===== config.mk =====
export PLATFORM = asap7
export DESIGN_NAME = mux
export DESIGN_NICKNAME = d
export VERILOG_FILES = /design/src/rtl/mux.sv
export SDC_FILE = /design/constraint.sdc
export NUM_CORES = 1
export LEC_CHECK = 0
export BUFFER_PORTS_ARGS = -buffer_cell BUFx2_ASAP7_75t_R
export CAP_MARGIN = 10
export CORE_AREA = 1 1 5.1 5.3
export CORNER = BC
export CTS_CLUSTER_DIAMETER = 8
export DETAILED_ROUTE_END_ITERATION = 6
export DIE_AREA = 0 0 6.1 6.3
export PLACE_DENSITY_LB_ADDON = 0.2
export SYNTH_ARGS = -nofsm -noshare
export SYNTH_HDL_FRONTEND = slang
export SYNTH_SLANG_ARGS = --single-unit

===== constraint.sdc =====
# times in ps, capacitances in fF
create_clock -name clk -period 160 [get_ports clk]
set_clock_uncertainty 20 [all_clocks]
set_input_delay 16 -clock clk [delete_from_list [all_inputs] [get_ports clk]]
set_output_delay 16 -clock clk [all_outputs]
set_load 5 [all_outputs]

===== src/rtl/mux.sv =====
// mux: N_IN:1 bit multiplexer with registered output, select and select-change flag
module mux #(
   parameter int N_IN  = 8,
   parameter int SEL_W = 3
) (
   input  logic             clk,
   input  logic             rst,
   input  logic [N_IN-1:0]  in,
   input  logic [SEL_W-1:0] sel,
   output logic             out,
   output logic             out_q,
   output logic [SEL_W-1:0] sel_q,
   output logic             sel_chg
);
   logic             w_out;
   logic             r_out_q;
   logic [SEL_W-1:0] r_sel_q;
   logic             r_sel_chg;
   assign w_out   = in[sel];
   assign out     = w_out;
   assign out_q   = r_out_q;
   assign sel_q   = r_sel_q;
   assign sel_chg = r_sel_chg;
   // register the selected bit and select; flag a select that differs from last cycle's
   always_ff @(posedge clk) begin
      if (rst) begin
         r_out_q   <= 1'b0;
         r_sel_q   <= '0;
         r_sel_chg <= 1'b0;
      end else begin
         r_out_q   <= w_out;
         r_sel_q   <= sel;
         r_sel_chg <= sel != r_sel_q;
      end
   end
endmodule


==> results of run 1 <==
==> sequential cells by signal, summed over array words and instances (netlist names) <==
name and flops:
sel_q 3, out_q 1, sel_chg 1
==> path summary, 6_finish.rpt <==
path              startpoint  cells after the start        to  slack, ps
hold / removal        sel[1]                      3  sel_q[1]          3
setup / recovery      sel[1]                      6       out          4
hold reg to reg     sel_q[1]                      3   sel_chg         56
setup reg to reg    sel_q[2]                      3   sel_chg         35
==> cell usage in the layout, fill, tap and decap left out <==
master,instances
INVx2,1
AND5x1,1
XNOR2x2,3
OR3x1,5
INVx1,8
DFFHQNx1,5
AO21x1,4
AND2x2,8
AND4x2,1
BUFx3,2
BUFx2,26
==> final cells by class <==
cell class | count | share of cell area, %
Timing Repair Buffer | 24 | 25.4
Tap cell | 30 | 12.5
Inverter | 9 | 5.82
Sequential cell | 5 | 20.8
Clock buffer | 4 | 4.16
Multi-Input combinational cell | 22 | 31.4
==> routing by layer <==
metal	vias up	share of wire, %	GRT usage, %
M1	168	-	-
M2	168	25	3.59
M3	22	46	5.94
M4	14	11	2.75
M5	0	16	3.26
M6	0	0	0
M7	-	0	0
==> worst max-delay path: stages <==
cell,delay [ps]
BUFx2,16
AND2x2,17
AO21x1,15
OR3x1,22
AND4x2,15
BUFx3,16
==> power by group through the flow <==
stage               Clock [mW]  Sequential [mW]  Combinational [mW]
finish                  0.0522           0.0517              0.0455
global route            0.0564           0.0518              0.0474
CTS                     0.0529           0.0517              0.0454
detailed placement           0           0.0527              0.0428
global placement             0           0.0527              0.0428
floorplan                    0           0.0526              0.0275
==> synthesized netlist by cell type <==
library cell | count | area (um2)
OR3x1 | 5 | 0.437
INVx2 | 1 | 0.0583
DFFHQNx1 | 5 | 1.46
XNOR2x2 | 3 | 0.481
AND5x1 | 1 | 0.117
AO21x1 | 4 | 0.350
AND4x2 | 1 | 0.117
INVx1 | 8 | 0.350
AND2x2 | 8 | 0.700
==> logic make-up after synthesis <==
kind of cell	Yosys count
and+or+nand+nor	15
buffers and inverters	9
DFF	5
AOI/OAI and AO/OA	4
xor gates and xnor gates	3
==> repair_timing <==
| action | 4_1_cts | 5_1_grt |
|---|---|---|
| endpoints found under the setup margin | 0 | 1 |
| gates resized for setup | 0 | 1 |
| hold buffers | 5 | 0 |
| endpoints found under the hold margin | 5 | 0 |
==> impl_metrics.csv, run 1 <==
group,metric,value,unit
outcome,status,"complete, no violations",
global_routing,globalRouteTotalUtil,3.12,%
yosys,ys_seq_area_share,35.8,%
setup_path,cp-end-kind,"output pin",
pwr,vdd_drop_max,5.84,mV
cts,cts_buffers,3,
sta,rsz0062_at_grt,"false",
yosys,ys_ff_latch,5,
sta,setup_violations,0,
floorplan,die_area,38.4,um2
cts,cts.sinks,5,
setup_path,path_max_fanout,6,
global_routing,grt_pass1_vias,451,
routing,viasPerCell,3.96,
routing,first_iter_violations,6,
placed_design,dp_cells,85,
floorplan,die_w,6.10,um
placed_design,pre_cts_slack,1.70,ps
routing,first_pass_iters,4,
setup_path,critPathKind,"in -> out",
cts,clk_pin_slew,9,ps
cells_and_area,stdcell_count,94,
cells_and_area,multi_input_area,2.20,um2
job,cap_viol_max_count,0,
placed_design,place_congestion,0.457,
yosys,syn_area_per_cell,0.113,um2
sta,setup-tns-final,0,ps
yosys,synth_comb_area_leader,"simple AND/OR/NAND/NOR gates",
cells_and_area,antenna_cells,0,
yosys,netlist_instances,36,
global_routing,grt_pass1_wl,142,um
cells_and_area,syn2layout_area_growth,72.4,%
placed_design,dp_hpwl,73.3,um
placed_design,port-buffer-count,18,
cts,root_buffer,"BUFx2",
pwr,power.share.clock,34.9,%
cts,cts_setup_buffers,0,
yosys,synthSimpleGateAreaFrac,33.7,%
floorplan,rows,15,
sta,max_freq,6420,MHz
cells_and_area,post-route-cell-area,7.01,um2
sta,holdWs,3.05,ps
pwr,power.internal,0.109,mW
cts,cts_tree,"done",
routing,vias,372,
cells_and_area,fillCellCount,101,
yosys,netlist_area,4.07,um2
sta,setup_slack,4.26,ps
routing,wl_m4,9,um
pwr,p_per_area,21300,nW/um2
sta,slew_headroom,92.8,%
routing,drt-wirelength-per-cell,0.851,um
placed_design,dpl-instance-area,6.34,um2
hold_path,hold_class,"in -> reg",
yosys,synthXorXnorAreaFrac,11.8,%
pwr,leakagePower,4.18,nW
sta,slew_violations,0,
global_routing,grt_max_degree,7,
cells_and_area,final_util,42.8,%
floorplan,core,16.4,um2
pwr,swShare,27.2,%
setup_path,required,124,ps
cells_and_area,nets,78,
routing,m2Wirelength,20,um
sta,hold_violations,0,
pwr,power.net_switching,0.0406,mW
setup_path,crit_arrival,120,ps
yosys,syn_nets,49,
setup_path,worstSetupStartpointType,"input pin",
yosys,yosysWarnings,1,
cells_and_area,drive_gt1_share,64.1,%
sta,period_needed,156,ps
floorplan,die_y,6.30,um
yosys,synth_compound_area_share,8.60,%
cells_and_area,seqCellArea,1.46,um2
floorplan,start_util,24.8,%
yosys,synth-adder-area-share,0,%
sta,tightestPinTransition,23.1,ps
yosys,synth_cell_types,9,
cts,cts_buffer_depth,2,
sta,fin_crit_sh,97.3,%
global_routing,overflow,0,
pwr,p_comb_share,30.5,%
cts,cts_htree_levels,1,
pwr,finalPower,0.149,mW
cts,insertion_delay,26,ps
routing,drc,0,
floorplan,ioPinCount,19,
pwr,pwr-share-seq,34.6,%
routing,routed_wl,80,um
routing,ant_nets,0,
routing,wl_m3,37,um
(Power assumes the default switching activity.)
==> run 2, diff against run 1 <==
--- a/config.mk
+++ b/config.mk
@@ -12,7 +12,7 @@
 export CTS_CLUSTER_DIAMETER = 8
 export DETAILED_ROUTE_END_ITERATION = 6
 export DIE_AREA = 0 0 6.1 6.3
-export PLACE_DENSITY_LB_ADDON = 0.2
+export PLACE_DENSITY = 0.58
 export SYNTH_ARGS = -nofsm -noshare
 export SYNTH_HDL_FRONTEND = slang
 export SYNTH_SLANG_ARGS = --single-unit
==> constraint.sdc (replaced) <==
# times in ps, capacitances in fF
create_clock -name clk -period 180 [get_ports clk]
set_clock_uncertainty 20 [all_clocks]
set_input_delay 18 -clock clk [delete_from_list [all_inputs] [get_ports clk]]
set_output_delay 18 -clock clk [all_outputs]
set_load 5 [all_outputs]
==> impl_metrics.csv, run 2 (same netlist as run 1, synthesis figures left out) <==
group,metric,value,unit
cells_and_area,final_cell_mix,"BUFx2, INVx1, AND2x2, OR3x1, DFFHQNx1",
sta,slew_headroom,92.8,%
cells_and_area,nets,78,
cells_and_area,drive_gt1_share,64.1,%
setup_path,rr_worst_depth,3,
floorplan,die_y,6.30,um
setup_path,crit_buf_inv,2,
cells_and_area,antenna_cells,0,
job,cap_viol_max_count,0,
routing,routed_wl,75,um
cts,clk_pin_slew,9,ps
cts,cts_htree_levels,1,
pwr,finalPower,0.132,mW
sta,hold_violations,0,
floorplan,core,16.4,um2
cells_and_area,syn2layout_area_growth,71.7,%
setup_path,max_stage_delay,22,ps
sta,slew_violations,0,
routing,drc,0,
routing,drt-wirelength-per-cell,0.798,um
setup_path,cpMostUsedCell,"BUFx2",
sta,period_needed,163,ps
cells_and_area,final_common_cell,"BUFx2",
routing,first_pass_iters,2,
setup_path,crit_arrival,125,ps
setup_path,critical_path.top_delay_family,"simple AND/OR/NAND/NOR gates",
cts,cts_buffer_depth,2,
setup_path,worstPathCellList,"BUFx2 > AND2x2 > AO21x1 > OR3x1 > AND4x2 > BUFx2",
placed_design,port-buffer-count,18,
cts,insertion_delay,26,ps
floorplan,die_area,38.4,um2
placed_design,dp_cells,84,
floorplan,rows,15,
setup_path,startpoint,"sel[1]",
cts,root_buffer,"BUFx2",
cells_and_area,largest_register_ffs,3,
routing,vias,370,
sta,rsz0062_at_grt,"false",
cts,cts_buffers,3,
global_routing,grt_max_degree,8,
cts,cts.sinks,5,
global_routing,globalRouteTotalUtil,2.75,%
pwr,vdd_drop_max,3.96,mV
hold_path,hold_class,"in -> reg",
global_routing,grt_pass1_wl,127,um
pwr,leakagePower,4.14,nW
placed_design,place_congestion,0.462,
cts,cts_tree,"done",
sta,setup-tns-final,0,ps
sta,max_freq,6120,MHz
sta,tightestPinTransition,23.0,ps
routing,viasPerCell,3.94,
setup_path,crit-reg2reg-launch,"sel_q[2]",
cells_and_area,stdcell_count,94,
routing,ant_nets,0,
setup_path,worstSetupStartpointType,"input pin",
floorplan,die_w,6.10,um
outcome,status,"complete, no violations",
setup_path,critPathKind,"in -> out",
setup_path,cp-end-kind,"output pin",
setup_path,crit_cells,6,
cells_and_area,final_util,42.6,%
hold_path,hold_start,"sel[1]",
pwr,p_per_area,18900,nW/um2
hold_path,worstHoldPathCells,3,
floorplan,start_util,24.8,%
global_routing,grt_pass1_vias,376,
setup_path,required,142,ps
placed_design,dp_hpwl,67.3,um
setup_path,crit_slowest_cell,"OR3x1",
sta,fin_crit_sh,90.8,%
routing,first_iter_violations,4,
setup_path,path_max_fanout,7,
sta,setup_violations,0,
global_routing,overflow,0,
floorplan,ioPinCount,19,
## run 2: cell count changes in the layout (fill, tap and decap cells not counted)
cell,change
BUFx2,+2
BUFx3,-2
## run 2: what timing repair did
action                    in CTS  in global routing
setup buffers                  0                  0
hold buffers                   6                  0
resized for setup              0                  0
hold endpoints to repair       5                  0
## run 2: layout make-up
type | count | area (um2)
clock buffer | 4 | 0.292
fill | 100 | 9.42
inverter | 9 | 0.408
multi-input combinational | 22 | 2.20
sequential | 5 | 1.46
tap | 30 | 0.875
timing repair buffer | 24 | 1.75
## run 2: tightest hold or removal path: stages
cell,delay [ps]
BUFx2,16
AND2x2,17
BUFx2,12
## run 2: final timing paths
kind	endpoint	slack (ps)
setup reg to reg	sel_chg	56
setup / recovery	out	17
hold / removal	sel_q[1]	7
hold reg to reg	sel_chg	56
## run 2: per-layer routing
layer  routed length [um]  up-vias  global-route usage [%]
M4                     14        9                    4.24
M7                      0        -                       0
M3                     29       22                    4.39
M5                      8        0                    1.41
M2                     23      171                    4.00
M6                      0        0                       0
M1                      -      168                       -
## run 2: report_power, final
group	internal, mW	leakage [nW]	switching [mW]
registers	0.0446	0.790	0.00135
clock network	0.0291	0.174	0.0170
logic	0.0224	3.17	0.0172
total	0.0961	4.14	0.0356
## run 2: metrics by stage
| step | hold WS [ps] | area (um2) | setup slack, ps |
|---|---|---|---|
| after floorplan | 0.947 | 4.07 | 54.3 |
| after global placement | 19.0 | 6.25 | 16.5 |
| after detailed placement | 19.2 | 6.25 | 16.3 |
| after CTS | 6.55 | 6.98 | 16.3 |
| after global routing | 8.28 | 6.98 | 13.0 |
| final | 6.59 | 6.98 | 16.6 |
==> run 3, diff against run 2 <==
==> constraint.sdc (replaced) <==
# times in ps, capacitances in fF
create_clock -name clk -period 180 [get_ports clk]
set_clock_uncertainty 20 [all_clocks]
set_input_delay 36 -clock clk [delete_from_list [all_inputs] [get_ports clk]]
set_output_delay 36 -clock clk [all_outputs]
set_load 5 [all_outputs]
==> impl_metrics.csv, run 3 (same netlist as run 1, synthesis figures left out) <==
group,metric,value,unit
cts,cts_buffers,3,
sta,holdWs,9.02,ps
placed_design,dpl-instance-area,6.43,um2
setup_path,worstSetupStartpointType,"input pin",
sta,hold_violations,0,
floorplan,start_util,24.8,%
sta,fin_crit_sh,101,%
cts,cts_htree_levels,1,
placed_design,place_congestion,0.458,
cts,holdBufCountCts,0,
routing,drc,0,
cts,insertion_delay,26,ps
routing,wl_m3,27,um
cells_and_area,stdcell_count,90,
floorplan,die_y,6.30,um
cts,cts.sinks,5,
floorplan,die_w,6.10,um
setup_path,critPathKind,"in -> out",
cells_and_area,nets,74,
routing,routed_wl,78,um
cells_and_area,syn2layout_area_growth,77.8,%
pwr,vdd_drop_max,4.68,mV
sta,slew_headroom,93.0,%
routing,first_iter_violations,0,
sta,rsz0062_at_grt,"true",
cells_and_area,drive_gt1_share,61.7,%
sta,slew_violations,0,
floorplan,ioPinCount,19,
setup_path,cp-end-kind,"output pin",
global_routing,globalRouteTotalUtil,2.98,%
setup_path,rr_worst_depth,3,
global_routing,grt_pass1_vias,364,
routing,wl_m4,17,um
hold_path,hold_start,"sel[0]",
sta,setup_violations,1,
setup_path,crit-reg2reg-launch,"sel_q[2]",
placed_design,pre_cts_slack,-17.2,ps
cells_and_area,final_common_cell,"BUFx2",
cts,cts_buffer_depth,2,
cts,cts_tree,"done",
setup_path,path_max_fanout,6,
cells_and_area,largest_register_ffs,3,
global_routing,overflow,0,
setup_path,crit_arrival,127,ps
job,cap_viol_max_count,0,
hold_path,min_to,"sel_q[0]",
hold_path,hold_class,"in -> reg",
hold_path,worstHoldPathCells,2,
sta,period_needed,183,ps
routing,drt-wirelength-per-cell,0.867,um
sta,max_freq,5470,MHz
cts,root_buffer,"BUFx2",
global_routing,grt_pass1_wl,131,um
global_routing,grt_max_degree,7,
placed_design,dp_hpwl,70.4,um
routing,viasPerCell,4.07,
routing,m2Wirelength,21,um
routing,vias,366,
outcome,violations,"negative setup slack",
placed_design,port-buffer-count,18,
floorplan,rows,15,
outcome,status,"finished, violations left",
floorplan,die_area,38.4,um2
cells_and_area,antenna_cells,0,
sta,setup_slack,-2.66,ps
floorplan,core,16.4,um2
cells_and_area,fillCellCount,113,
placed_design,dp_cells,86,
setup_path,required,124,ps
routing,ant_nets,0,
pwr,p_per_area,18800,nW/um2
cells_and_area,post-route-cell-area,7.23,um2
sta,tightestPinTransition,22.4,ps
cells_and_area,final_cell_mix,"BUFx2, INVx1, OR3x1, DFFHQNx1",
setup_path,r2r_end,"sel_chg",
pwr,leakagePower,4.70,nW
sta,setup-tns-final,-2.66,ps
routing,first_pass_iters,1,
cts,clk_pin_slew,9,ps
setup_path,rrSetupSlack,55,ps
## run 3: changes by cell type in the layout (fill, tap and decap cells not counted), sizes merged
| cell | before | now |
|---|---|---|
| BUF | 28 | 24 |
## run 3: how the worst max path moves through the flow
stage                      start  end  slack [ps]  cells after the start
after floorplan           sel[1]  out          18                      4
after global placement    sel[1]  out         -16                      6
after detailed placement  sel[1]  out         -17                      6
after CTS                 sel[1]  out          -2                      6
after global routing      sel[1]  out          -4                      6
final                     sel[1]  out          -3                      6
## run 3: per-stage QoR
step / utilization (%) / total power [mW]
6_report: 44.1 / 0.136
4_1_cts: 44.1 / 0.137
3_3_place_gp: 39.2 / 0.0853
2_1_floorplan: - / 0.0711
5_1_grt: 44.1 / 0.141
3_5_place_dp: 39.2 / 0.0854
## run 3: repair_timing
| action | CTS | global route |
|---|---|---|
| setup endpoints to repair | 1 | 1 |
| gates resized for setup | 12 | 0 |
| pin swaps | 8 | 1 |
| setup buffers | 0 | 0 |
## run 3: cell type report
cell class                 count  area [um2]  area share [%]
clock buffer                   4       0.292            4.03
inverter                       9       0.408            5.65
multi-input combinational     22        2.43            33.7
sequential                     5        1.46            20.2
tap                           30       0.875            12.1
timing repair buffer          20        1.76            24.4
## run 3: critical path, stage by stage
cell and delay (ps):
BUFx12f 11, AND2x4 14, AO21x1 15, OR3x1 21, AND4x2 15, BUFx6f 13
## run 3: power by group
group	internal (mW)	switching, mW	total [mW]
combinational	0.0259	0.0179	0.0438
sequential	0.0446	0.00134	0.0459
clock	0.0291	0.0172	0.0463
## run 3: per-layer routing
layer / up-vias / share of wire, % / track usage (%)
M1: 160 / - / -
M2: 162 / 27 / 3.89
M3: 28 / 35 / 3.99
M4: 16 / 22 / 4.36
M5: 0 / 15 / 3.26
M6: 0 / 0 / 0
M7: - / 0 / 0
